### config.mk
export PLATFORM = asap7
export DESIGN_NAME = onehot_encoder_fifo
export DESIGN_NICKNAME = d
export VERILOG_FILES = /design/src/rtl/onehot_encoder_fifo.sv
export SDC_FILE = /design/constraint.sdc
export NUM_CORES = 1
export LEC_CHECK = 0
export ABC_AREA = 1
export BUFFER_PORTS_ARGS = -buffer_cell BUFx2_ASAP7_75t_R
export CORE_ASPECT_RATIO = 0.9
export CORE_UTILIZATION = 58
export CORNER = TC
export DETAILED_ROUTE_END_ITERATION = 16
export PLACE_DENSITY_LB_ADDON = 0.15
export SYNTH_ARGS = -nofsm -noshare
export SYNTH_HDL_FRONTEND = slang
export SYNTH_SLANG_ARGS = --single-unit
### constraint.sdc
# times in ps, capacitances in fF
create_clock -name clk -period 330 [get_ports clk]
set_clock_uncertainty 20 [all_clocks]
set_input_delay 33 -clock clk [delete_from_list [all_inputs] [get_ports clk]]
set_output_delay 33 -clock clk [all_outputs]
set_load 1 [all_outputs]
### src/rtl/onehot_encoder_fifo.sv
// One-hot to binary encoder feeding a first-word-fall-through FIFO, with a saturating reject counter.
// Optional macro ONEHOT_ENC_PRIORITY_EN: multi-bit words are encoded by highest set bit and flagged.
module onehot_encoder_fifo #(
    parameter int unsigned DEPTH = 4,
    parameter int unsigned ERRW  = 8
) (
    input  logic                    clk,
    input  logic                    rst_n,
    input  logic [7:0]              in_onehot,
    input  logic                    in_valid,
    output logic                    in_ready,
    output logic [2:0]              out_code,
    output logic                    out_multi,
    output logic                    out_valid,
    input  logic                    out_ready,
    output logic [$clog2(DEPTH):0]  level,
    output logic [ERRW-1:0]         err_cnt,
    output logic                    err_sticky,
    input  logic                    err_clr
);

    localparam int unsigned PW = $clog2(DEPTH);
    localparam int unsigned LW = PW + 1;
    localparam logic [ERRW-1:0] ERR_MAX = '1;

    logic [PW-1:0]   wr_ptr_q, wr_ptr_d;
    logic [PW-1:0]   rd_ptr_q, rd_ptr_d;
    logic [LW-1:0]   level_q, level_d;
    logic [ERRW-1:0] err_cnt_q, err_cnt_d;
    logic            err_sticky_q, err_sticky_d;
    logic [2:0]      code_mem_q [DEPTH];

    logic [2:0] hi_idx;
    logic       is_zero;
    logic       is_single;
    logic       encodable;
    logic       accept;
    logic       push;
    logic       pop;
    logic       err_evt;

    // Highest set bit; for a one-hot word this is its index.
    always_comb begin
        hi_idx = 3'd0;
        for (int i = 0; i < 8; i++) begin
            if (in_onehot[i]) hi_idx = 3'(i);
        end
    end

    assign is_zero   = (in_onehot == 8'h00);
    assign is_single = !is_zero && ((in_onehot & (in_onehot - 8'd1)) == 8'h00);

`ifdef ONEHOT_ENC_PRIORITY_EN
    assign encodable = !is_zero;
`else
    assign encodable = is_single;
`endif

    assign in_ready  = (level_q != LW'(DEPTH));
    assign out_valid = (level_q != LW'(0));
    assign accept    = in_valid && in_ready;
    assign push      = accept && encodable;
    assign pop       = out_valid && out_ready;
    assign err_evt   = accept && !encodable;

    // Next-state for pointers, occupancy and error tracking.
    always_comb begin
        wr_ptr_d     = wr_ptr_q;
        rd_ptr_d     = rd_ptr_q;
        level_d      = level_q;
        err_cnt_d    = err_cnt_q;
        err_sticky_d = err_sticky_q;
        if (push) wr_ptr_d = wr_ptr_q + PW'(1);
        if (pop)  rd_ptr_d = rd_ptr_q + PW'(1);
        if (push && !pop) begin
            level_d = level_q + LW'(1);
        end else if (pop && !push) begin
            level_d = level_q - LW'(1);
        end
        // Clear wins over an error arriving in the same cycle.
        if (err_clr) begin
            err_cnt_d    = '0;
            err_sticky_d = 1'b0;
        end else if (err_evt) begin
            err_sticky_d = 1'b1;
            if (err_cnt_q != ERR_MAX) err_cnt_d = err_cnt_q + ERRW'(1);
        end
    end

    always_ff @(posedge clk or negedge rst_n) begin
        if (!rst_n) begin
            wr_ptr_q     <= '0;
            rd_ptr_q     <= '0;
            level_q      <= '0;
            err_cnt_q    <= '0;
            err_sticky_q <= 1'b0;
        end else begin
            wr_ptr_q     <= wr_ptr_d;
            rd_ptr_q     <= rd_ptr_d;
            level_q      <= level_d;
            err_cnt_q    <= err_cnt_d;
            err_sticky_q <= err_sticky_d;
        end
    end

    // Storage is reset so the head reads 0 out of reset.
    always_ff @(posedge clk or negedge rst_n) begin
        if (!rst_n) begin
            for (int i = 0; i < DEPTH; i++) code_mem_q[i] <= 3'd0;
        end else if (push) begin
            code_mem_q[wr_ptr_q] <= hi_idx;
        end
    end

`ifdef ONEHOT_ENC_PRIORITY_EN
    logic multi_mem_q [DEPTH];

    always_ff @(posedge clk or negedge rst_n) begin
        if (!rst_n) begin
            for (int i = 0; i < DEPTH; i++) multi_mem_q[i] <= 1'b0;
        end else if (push) begin
            multi_mem_q[wr_ptr_q] <= !is_single;
        end
    end

    assign out_multi = multi_mem_q[rd_ptr_q];
`else
    assign out_multi = 1'b0;
`endif

    assign out_code   = code_mem_q[rd_ptr_q];
    assign level      = level_q;
    assign err_cnt    = err_cnt_q;
    assign err_sticky = err_sticky_q;

endmodule

=== Word-level counts from Yosys, hierarchy flattened ===
Index checks and enable logic that the tools add are counted.

* Bits in registers: 28
* Bits in latches: 0
* RAM bits: 0
* ROM bits: 0
* Input bits: 13
* Output and inout bits: 18
* Logic and storage cells: 62
* Memories kept: 0

* Add/sub/neg operators: 6
* $mul: 0
* Div/mod/pow operators: 0
* Order comparisons: 3
* Equal/unequal tests: 2
* Shifts and indexed selects: 0
* Muxes and demuxes: 20
* Bitwise gates (word level): 3
* Reduce and logical (&&, ||, !) cells: 19

{| class="wikitable"
|+ Operator list
! cell !! number
|-
| two-way mux 3 bit || 9
|-
| two-way mux 8 bit || 3
|-
| logical NOT 8 bit || 2
|-
| bitwise mux 12 bit || 1
|-
| adder 8 x 1 -> 8 bit (second input constant) || 1
|-
| bitwise AND 8 bit || 1
|-
| logical AND 1 bit || 8
|-
| inequality test 8 bit (second input constant) || 1
|-
| subtractor 8 x 1 -> 8 bit (second input constant) || 1
|-
| binary-select mux 3 bit (select 2 bit) || 1
|-
| demux 3 bit (select 2 bit) || 1
|-
| greater-or-equal comparator 3 bit (second input constant) || 2
|-
| NOT 2 -> 3 bit || 2
|-
| nonzero test 2 bit || 3
|-
| adder 2 x 1 -> 2 bit (second input constant) || 2
|-
| logical NOT 1 bit || 4
|-
| two-way mux 2 bit || 2
|-
| adder 3 x 1 -> 3 bit (second input constant) || 1
|-
| < comparator 3 x 1 -> 1 bit (second input constant) || 1
|-
| two-way mux 1 bit || 3
|-
| inequality test 3 bit (second input constant) || 1
|-
| nonzero test 3 bit || 1
|-
| subtractor 3 x 1 -> 3 bit (second input constant) || 1
|-
| AND reduction 2 bit || 1
|}

=== Longest topological paths before layout ===
Gate-level depths: netlist of run 1.

* Depth in word-level cells: 9
* Depth in mapped cells: 11
* Depth with buffers taken out: 11

=== Worst setup path after synthesis of run 1 ===
No wires, ideal clock.

* Kind: reg2reg
* From: reg err_cnt_q[0], in the netlist err_cnt[0]
* To: reg err_cnt_q[3], in the netlist err_cnt[3]
* Arrival time: 267.3 ps
* Slack: 23.1 ps
* Cell stages (with the launch flop): 10
* Path buffers: 1
* Clock period less this slack: 306.9 ps
* Path through: DFFASRHQNx1 INVx3 AND3x4 AND3x1 AND3x1 NAND2x1 AOI21x1 BUFx12f NAND2x2 NAND2x2

* Cells in the longest elaborated chain, start to end: 4
* Elaborated cells on any way between the ends: 7
* Classes of those cells: add/sub (1); eq/ne (1); mux (3); reduce/logical (2)

{| class="wikitable"
|+ Ends and longest elaborated chain
! element !! RTL line !! source
|-
| from (decl) || 29 || <nowiki>logic [ERRW-1:0] err_cnt_q, err_cnt_d;</nowiki>
|-
| from (signal assigned) || 101 || <nowiki>err_cnt_q <= err_cnt_d;</nowiki>
|-
| adder 8 x 1 -> 8 bit || 86 || <nowiki>if (err_cnt_q != ERR_MAX) err_cnt_d = err_cnt_q + ERRW'(1);</nowiki>
|-
| two-way mux 8 bit || 86 ||
|-
| two-way mux 8 bit || 84 || <nowiki>end else if (err_evt) begin</nowiki>
|-
| two-way mux 8 bit || 81 || <nowiki>if (err_clr) begin</nowiki>
|}

Several ways; a longest one is shown, not always the timed one. The select of a mux whose other input is x is not followed.
A chain may end at the register's enable or synchronous reset.

=== Worst setup path after layout of run 1 ===
* From: reg rd_ptr_q[1]
* To: out out_code[1]

* Cells in the longest elaborated chain, start to end: 4

{| class="wikitable"
|+ Ends and longest elaborated chain
! element !! RTL line !! source
|-
| from (decl) || 27 || <nowiki>logic [PW-1:0] rd_ptr_q, rd_ptr_d;</nowiki>
|-
| from (signal assigned) || 99 || <nowiki>rd_ptr_q <= rd_ptr_d;</nowiki>
|-
| NOT 2 -> 3 bit (implied by the code) || 131 || <nowiki>assign out_code = code_mem_q[rd_ptr_q];</nowiki>
|-
| binary-select mux 3 bit (select 2 bit) || 131 ||
|-
| two-way mux 3 bit (implied by the code) (2 in series) || 131 ||
|-
| to (decl) || 12 || <nowiki>output logic [2:0] out_code,</nowiki>
|}

No other way between the ends. The select of a mux whose other input is x is not followed.

==> results.toml, run 1 <==
[worst_setup_path]
slowest_stage = "DFFASRHQNx1"
worstPathArrival_ps = 265
r2r_start = "err_cnt[1]"
path_cells = "INVx1 > AO21x1 > AO21x1 > NAND2x1 > BUFx2"
rrSetupSlack_ps = 16
worstSetupStartpoint = "rd_ptr_q[1]"
cp_num_cells = 5
max_stage_delay_ps = 85
r2r-end = "err_cnt[6]"
cp_common_cell = "AO21x1"
startpoint_type = "flip-flop"
cp_top_family = "flip-flops"
critPathBufInv = 2
endpoint = "out_code[1]"
endpoint_kind = "output pin"
critPathKind = "reg -> out"
cp_max_fo = 7
reg2reg_depth = 9
worstPathRequired_ps = 277

[route]
vias = 1883
m3_length_um = 217
drc = 0
m2Wirelength_um = 169
ant_nets = 0
first_pass_iters = 2
wire_per_inst_um = 1.41
route.m4.wl_um = 46
routed_wl_um = 449
via_per_inst = 5.90
drtIter0Drc = 41

[clocking]
clk_pin_slew_ps = 51
cts_resized = 0
htree_levels = 1
cts_buffer_depth = 2
cts_buffers = 3
cts_tree = "built"
cts.sinks = 28
clk_latency_ps = 52
cts_root_buffer = "BUFx2"

[sta]
worst_pin_slew_ps = 126
fmax_mhz = 3140
grt_setup_unrepaired = "false"
hold_viol = 0
fin_ws_ps = 11.9
slew_violations = 0
fin_crit_ps = 318
final.setup.tns_ps = 0
fin_crit_sh_pct = 96.4
setup_viol_count_final = 0
relSlewSlack_pct = 60.5

[job]
maxCapViolations = 0

[layout]
final_core_util_pct = 71.7
diodes = 0
fin_cells = 319
synthToLayoutAreaGrowth_pct = 19.6
nets = 285
drive_gt1_share_pct = 36.5

[outcome]
status = "complete, no violations"

[synth]
synth.top_cell.area_share_pct = 37.2
yosys-top-cells-area = "DFFASRHQNx1 37%, NAND2x2 9.2%, AO21x1 8.3%, OAI21x1 7.8%, NAND2x1 4.9%"
yosysSeqAreaShare_pct = 37.2
synthTopCellsByCount = "28 x DFFASRHQNx1, 27 x AO21x1, 24 x INVx1"
avgSynthCellArea_um2 = 0.141
yosysTopAreaCell = "DFFASRHQNx1"
synth_ff_type = "DFFASRHQNx1"
ys_warn_count = 1
synth_async_sr_flop_share_pct = 100
synthCells = 202
ys_seq_elements = 28
synth.most_common_cell = "DFFASRHQNx1"
ys_types = 31
synthesis.area_um2 = 28.5

[global_route]
grt_pass1_vias = 1813
grt_use_total_pct = 7.18
grt_max_degree = 29
grt_overflow = 0
grt_pass1_wl_um = 758

[power_and_ir_drop]
switching_share_pct = 42.7
switching_power_uw = 160
power.total_uw = 376
combPwrFrac_pct = 53.1
power.density_nw_per_um2 = 11000
peakVddDrop_uv = 2990
clock_power_share_pct = 11.2
seq_power_share_pct = 35.7
p_int_uw = 215
power.leakage_nw = 24.7

[die]
rows = 24
dieArea_um2 = 81.3
dieHeight_um = 8.65
core_um2 = 47.6
start_util_pct = 60.0
num_io_pins = 31
fp.dieW_um = 9.39

[placed_design]
dpl.cell_count = 307
dpl_worst_slack_ps = 10.0
place.gp.congestion = 0.529
dp_hpwl_um = 362
port_buffers = 29

[worst_hold_path]
worstHoldPathType = "in -> async"
==> per-stage QoR <==
step / hold slack [ps] / area [µm²]
6_report: 0.0265 / 34.1
5_1_grt: 1.96 / 34.1
4_1_cts: 1.91 / 33.9
3_5_place_dp: 37.0 / 33.2
3_3_place_gp: 37.0 / 33.2
2_1_floorplan: -8.16 / 29.7
==> what timing repair did <==
action,in CTS,in global routing
setup endpoints to repair,0,6
setup buffers,0,2
endpoints found under the hold margin,42,1
hold buffers,5,1
==> worst min-delay path by stage <==
stage / depth (start not counted) / startpoint / slack (ps) / endpoint
finish: 3 / rst_n / 0.03 / level[2]
global route: 3 / rst_n / 2 / level[2]
CTS: 4 / in_onehot[5] / 2 / code_mem_q[2]
detailed placement: 1 / rst_n / 37 / level[2]
global placement: 1 / rst_n / 37 / level[0]
floorplan: 0 / rst_n / -8 / code_mem_q[0]
==> per-layer routing <==
layer / track usage, % / vias up / share of wire (%)
M1: - / 748 / -
M2: 16.6 / 1027 / 38
M3: 13.8 / 91 / 48
M4: 2.28 / 17 / 10
M5: 2.45 / 0 / 3.3
M6: 0 / 0 / 0
M7: 0 / - / 0
==> power groups by stage <==
| stage | combinational, mW | clock [mW] | sequential, mW |
|---|---|---|---|
| after global placement | 0.191 | 0 | 0.138 |
| after CTS | 0.195 | 0.0424 | 0.135 |
| after floorplan | 0.146 | 0 | 0.141 |
| after global routing | 0.210 | 0.0448 | 0.136 |
| final | 0.199 | 0.0421 | 0.134 |
| after detailed placement | 0.194 | 0 | 0.139 |
==> placed cells by master, fill, tap and decap left out, types with 2 or more instances in the layout <==
master and instances:
INVx3 6, NAND2x2 18, AND3x1 3, NOR2x2 5
BUFx3 5, NAND2x1 16, OAI21x1 19, AND2x4 2
XOR2x2 6, XOR2x1 2, OA21x2 3, AND3x4 2
INVx2 6, OR3x1 4, AOI21x1 8, BUFx2 38
INVx1 24, TIEHIx1 28, DFFASRHQNx1 28, AND2x2 4
AO21x1 27, NOR2x1 4, NAND3x1 5
==> registers in the layout (all words and copies together) (netlist names) <==
register,count
code_mem_q,12
err_cnt,8
err_sticky,1
level,3
rd_ptr_q,2
wr_ptr_q,2
==> area by class of cell <==
class	count	area, µm²
Clock buffer	3	0.219
Clock inverter	1	0.0729
Fill cell	256	13.5
Inverter	35	1.76
Multi-Input combinational cell	134	15.6
Sequential cell	28	10.6
Tap cell	48	1.40
Tie cell	29	1.27
Timing Repair Buffer	41	3.13
==> tightest hold or removal path, stage by stage <==
cell   delay [ps]
BUFx2          13
BUFx2          16
BUFx2          55
==> cell families after synthesis <==
logic type / synth area share, %
compound gates: 20.9
xor+xnor: 4.60
fa+ha+maj: 0.511
buf+inv: 7.66
flops: 37.2
other cells: 0.307
simple gates: 28.8
Note: power is estimated with default switching activity, not from simulation.
==> inputs of run 2 (changes only) <==
--- a/config.mk
+++ b/config.mk
@@ -10,8 +10,10 @@
 export CORE_ASPECT_RATIO = 0.9
 export CORE_UTILIZATION = 58
 export CORNER = TC
+export CTS_BUF_LIST = BUFx4_ASAP7_75t_R BUFx8_ASAP7_75t_R BUFx16f_ASAP7_75t_R
 export DETAILED_ROUTE_END_ITERATION = 16
 export PLACE_DENSITY_LB_ADDON = 0.15
+export SKIP_CTS_REPAIR_TIMING = 1
 export SYNTH_ARGS = -nofsm -noshare
 export SYNTH_HDL_FRONTEND = slang
 export SYNTH_SLANG_ARGS = --single-unit
==> results.toml, run 2 (synthesis gave the netlist of run 1 again) <==
[outcome]
status = "complete, no violations"

[worst_setup_path]
slowest_stage = "DFFASRHQNx1"
endpoint_kind = "flip-flop"
cp_top_family = "simple AND/OR/NAND/NOR gates"
cp_num_cells = 9
worstSetupStartpoint = "err_cnt[1]"
reg2reg_depth = 9
worstPathRequired_ps = 352
cp_max_fo = 10
worstPathArrival_ps = 341
max_stage_delay_ps = 78
critPathKind = "reg -> reg"
startpoint_type = "flip-flop"
path_cells = "INVx3 > AND3x4 > AND3x1 > AND3x1 > NAND2x1 > AOI21x1 > BUFx6f > NAND2x2 > NAND2x2"
critPathBufInv = 2
r2r_start = "err_cnt[1]"
rrSetupSlack_ps = 10

[layout]
n_fill_cell = 256
synthToLayoutAreaGrowth_pct = 19.3
nets = 283
largest_reg_flops = 12
fin_area_um2 = 34.0
drive_gt1_share_pct = 36.1
mostFrequentLayoutCell = "BUFx2"
final_cell_mix = "34 x BUFx2, 28 x DFFASRHQNx1, 28 x TIEHIx1, 27 x AO21x1, 24 x INVx1"
regMostFlops = "code_mem_q"
diodes = 0

[sta]
grt_setup_unrepaired = "false"
final.setup.tns_ps = 0
hold_viol = 0
slew_violations = 0
fmax_mhz = 3130
fin_crit_sh_pct = 96.9
fin_ws_ps = 10.2
setup_viol_count_final = 0
relSlewSlack_pct = 61.5
fin_crit_ps = 320
worst_pin_slew_ps = 123

[route]
wire_per_inst_um = 1.40
via_per_inst = 5.89
routed_wl_um = 443
first_pass_iters = 3
m2Wirelength_um = 167
ant_nets = 0
m3_length_um = 219
vias = 1868
route.m4.wl_um = 42
drtIter0Drc = 29
drc = 0

[die]
rows = 24
fp.dieW_um = 9.39
core_um2 = 47.6
dieArea_um2 = 81.3
start_util_pct = 60.0
num_io_pins = 31
dieHeight_um = 8.65

[power_and_ir_drop]
combPwrFrac_pct = 51.7
switching_share_pct = 41.9
seq_power_share_pct = 35.4
clock_power_share_pct = 12.9
peakVddDrop_uv = 2920
power.leakage_nw = 24.7
switching_power_uw = 160
power.density_nw_per_um2 = 11200
p_int_uw = 222
power.total_uw = 382

[global_route]
grt_overflow = 0
grt_pass1_vias = 1811
grt_max_degree = 29
grt_pass1_wl_um = 749
grt_use_total_pct = 7.02

[clocking]
clk_pin_slew_ps = 30
cts.sinks = 28
cts_buffer_depth = 2
cts_root_buffer = "BUFx4"
cts_tree = "built"
clk_latency_ps = 55
cts_buffers = 3
htree_levels = 1

[placed_design]
port_buffers = 29
dpl_worst_slack_ps = 10.0
place_area_um2 = 33.2
dp_hpwl_um = 362
place.gp.congestion = 0.529

[job]
maxCapViolations = 0

[worst_hold_path]
worstHoldPathType = "in -> async"
run 2: changes by cell type in the layout (fill, tap and decap cells not counted), sizes merged:
cell | before | now
BUF | 44 | 42
run 2: worst paths after layout:
kind | end
max | err_cnt[5]
min | level[2]
max reg2reg | err_cnt[5]
min reg2reg | code_mem_q[2]
max in group asynchronous | code_mem_q[10]
min in group clk | code_mem_q[2]
run 2: cell type report:
class,instances,area [µm²],area share [%]
multi-input cells,134,15.6,46.0
flip-flops and latches,28,10.6,31.2
repair buffers,39,2.97,8.74
inverters,35,1.76,5.18
well taps,48,1.40,4.11
tie cells,29,1.27,3.73
clock buffers,3,0.306,0.899
clock inverters,1,0.0729,0.214
run 2: worst min-delay path, delay by kind of cell:
| family | cells | cell delay, ps |
|---|---|---|
| buf+inv | 3 | 84 |
run 2: per-stage QoR:
step / util [%] / hold WS (ps) / cells
2_1_floorplan: - / -8.16 / 229
3_3_place_gp: 69.8 / 37.0 / 307
3_5_place_dp: 69.8 / 37.0 / 307
4_1_cts: 70.6 / -26.8 / 311
5_1_grt: 71.5 / 2.71 / 317
6_report: 71.5 / 0.813 / 317
run 2: power by group through the flow:
stage                     Sequential [mW]  Clock (mW)  Combinational, mW
after CTS                           0.136      0.0495              0.194
final                               0.135      0.0491              0.198
after global routing                0.137      0.0521              0.207
after floorplan                     0.141           0              0.146
after detailed placement            0.139           0              0.194
after global placement              0.138           0              0.191
run 2: routing by layer:
| metal | GRT usage, % | up-vias | part of all wire, % |
|---|---|---|---|
| M1 | - | 745 | - |
| M7 | 0 | - | 0 |
| M4 | 2.18 | 17 | 9.5 |
| M5 | 1.98 | 0 | 2.7 |
| M6 | 0 | 0 | 0 |
| M2 | 16.7 | 1019 | 38 |
| M3 | 13.5 | 87 | 49 |
==> inputs of run 3 (changes only) <==
--- a/config.mk
+++ b/config.mk
@@ -8,7 +8,7 @@
 export ABC_AREA = 1
 export BUFFER_PORTS_ARGS = -buffer_cell BUFx2_ASAP7_75t_R
 export CORE_ASPECT_RATIO = 0.9
-export CORE_UTILIZATION = 58
+export CORE_UTILIZATION = 35
 export CORNER = TC
 export CTS_BUF_LIST = BUFx4_ASAP7_75t_R BUFx8_ASAP7_75t_R BUFx16f_ASAP7_75t_R
 export DETAILED_ROUTE_END_ITERATION = 16
==> results.toml, run 3 (synthesis gave the netlist of run 1 again) <==
[die]
dieHeight_um = 10.6
start_util_pct = 36.1
fp.dieW_um = 11.5
num_io_pins = 31
rows = 31
dieArea_um2 = 122
core_um2 = 79.1

[worst_setup_path]
worstPathRequired_ps = 352
path_cells = "INVx3 > AND3x4 > AND3x1 > AND3x1 > NAND2x1 > AOI21x1 > BUFx6f > NAND2x2 > NAND2x2"
rrSetupSlack_ps = 11
reg2reg_depth = 9
endpoint_kind = "flip-flop"
r2r_start = "err_cnt[1]"
startpoint_type = "flip-flop"
worstPathArrival_ps = 342
cp_top_family = "simple AND/OR/NAND/NOR gates"
endpoint = "err_cnt[3]"
critPathBufInv = 2
max_stage_delay_ps = 76
cp_max_fo = 10
cp_num_cells = 9
critPathKind = "reg -> reg"
worstSetupStartpoint = "err_cnt[1]"
r2r-end = "err_cnt[3]"
slowest_stage = "DFFASRHQNx1"

[sta]
grt_setup_unrepaired = "false"
relSlewSlack_pct = 60.1
fin_crit_sh_pct = 96.8
hold_viol = 0
setup_viol_count_final = 0
fin_crit_ps = 319
final.setup.tns_ps = 0
slew_violations = 0
fmax_mhz = 3130
hold_slack_ps = 3.00
worst_pin_slew_ps = 128

[job]
maxCapViolations = 0

[route]
wire_per_inst_um = 1.39
drc = 0
via_per_inst = 5.43
drtIter0Drc = 34
routed_wl_um = 460
first_pass_iters = 4
vias = 1802
ant_nets = 0

[layout]
regMostFlops = "code_mem_q"
synthToLayoutAreaGrowth_pct = 21.1
largest_reg_flops = 12
diodes = 0
drive_gt1_share_pct = 36.7
final_cell_mix = "34 x BUFx2, 28 x DFFASRHQNx1, 28 x TIEHIx1, 27 x AO21x1, 23 x INVx1"
n_fill_cell = 442
fin_area_um2 = 34.6
nets = 284
mostFrequentLayoutCell = "BUFx2"

[placed_design]
place_area_um2 = 33.6
port_buffers = 29
dp_hpwl_um = 376
place.gp.congestion = 0.561

[clocking]
clk_pin_slew_ps = 30
cts_tree = "built"
cts.sinks = 28
clk_latency_ps = 56
htree_levels = 1
cts_buffers = 3
cts_root_buffer = "BUFx4"
cts_buffer_depth = 2

[worst_hold_path]
worstHoldPathType = "in -> async"

[power_and_ir_drop]
power.total_uw = 381
power.density_nw_per_um2 = 11000
peakVddDrop_uv = 2870
power.leakage_nw = 24.9

[global_route]
grt_use_total_pct = 4.87
grt_pass1_vias = 1755
grt_pass1_wl_um = 774
grt_overflow = 0
grt_max_degree = 29

[outcome]
status = "complete, no violations"
[run 3: where the power goes]
part / internal, mW / switching, mW
logic: 0.0921 / 0.104
clock network: 0.0180 / 0.0312
registers: 0.113 / 0.0224
[run 3: how the worst min path moves through the flow]
stage,slack (ps),endpoint,from,cells after the start
global placement,40,level[2],rst_n,1
detailed placement,40,level[2],rst_n,1
floorplan,-8,code_mem_q[0],rst_n,0
global route,6,err_cnt[0],err_clr,4
finish,3,level[2],rst_n,3
CTS,-26,level[2],rst_n,1
[run 3: final cells by class]
cell class	count	area, µm²	share of cell area, %
Multi-Input combinational cell	134	15.6	45.3
Sequential cell	28	10.6	30.7
Timing Repair Buffer	40	3.06	8.86
Tap cell	62	1.81	5.23
Inverter	35	1.78	5.15
Tie cell	29	1.27	3.67
Clock buffer	3	0.306	0.886
Clock inverter	1	0.0729	0.211
[run 3: layer usage]
metal  routed length, µm  global-route usage [%]
M4                    27                    1.27
M5                    19                    1.94
M2                   204                    11.3
M7                     0                       0
M3                   209                    9.24
M6                     0                       0
[run 3: through the flow]
stage / setup WS, ps / util [%] / cells
after detailed placement: 11.6 / 42.5 / 321
after CTS: 6.32 / 43.0 / 325
after global placement: 16.1 / 42.5 / 321
final: 10.5 / 43.7 / 332
after floorplan: 23.1 / - / 229
after global routing: 0.548 / 43.7 / 332
[run 3: worst min-delay path, stage by stage]
cell   delay, ps
BUFx2         13
BUFx2         15
BUFx2         59
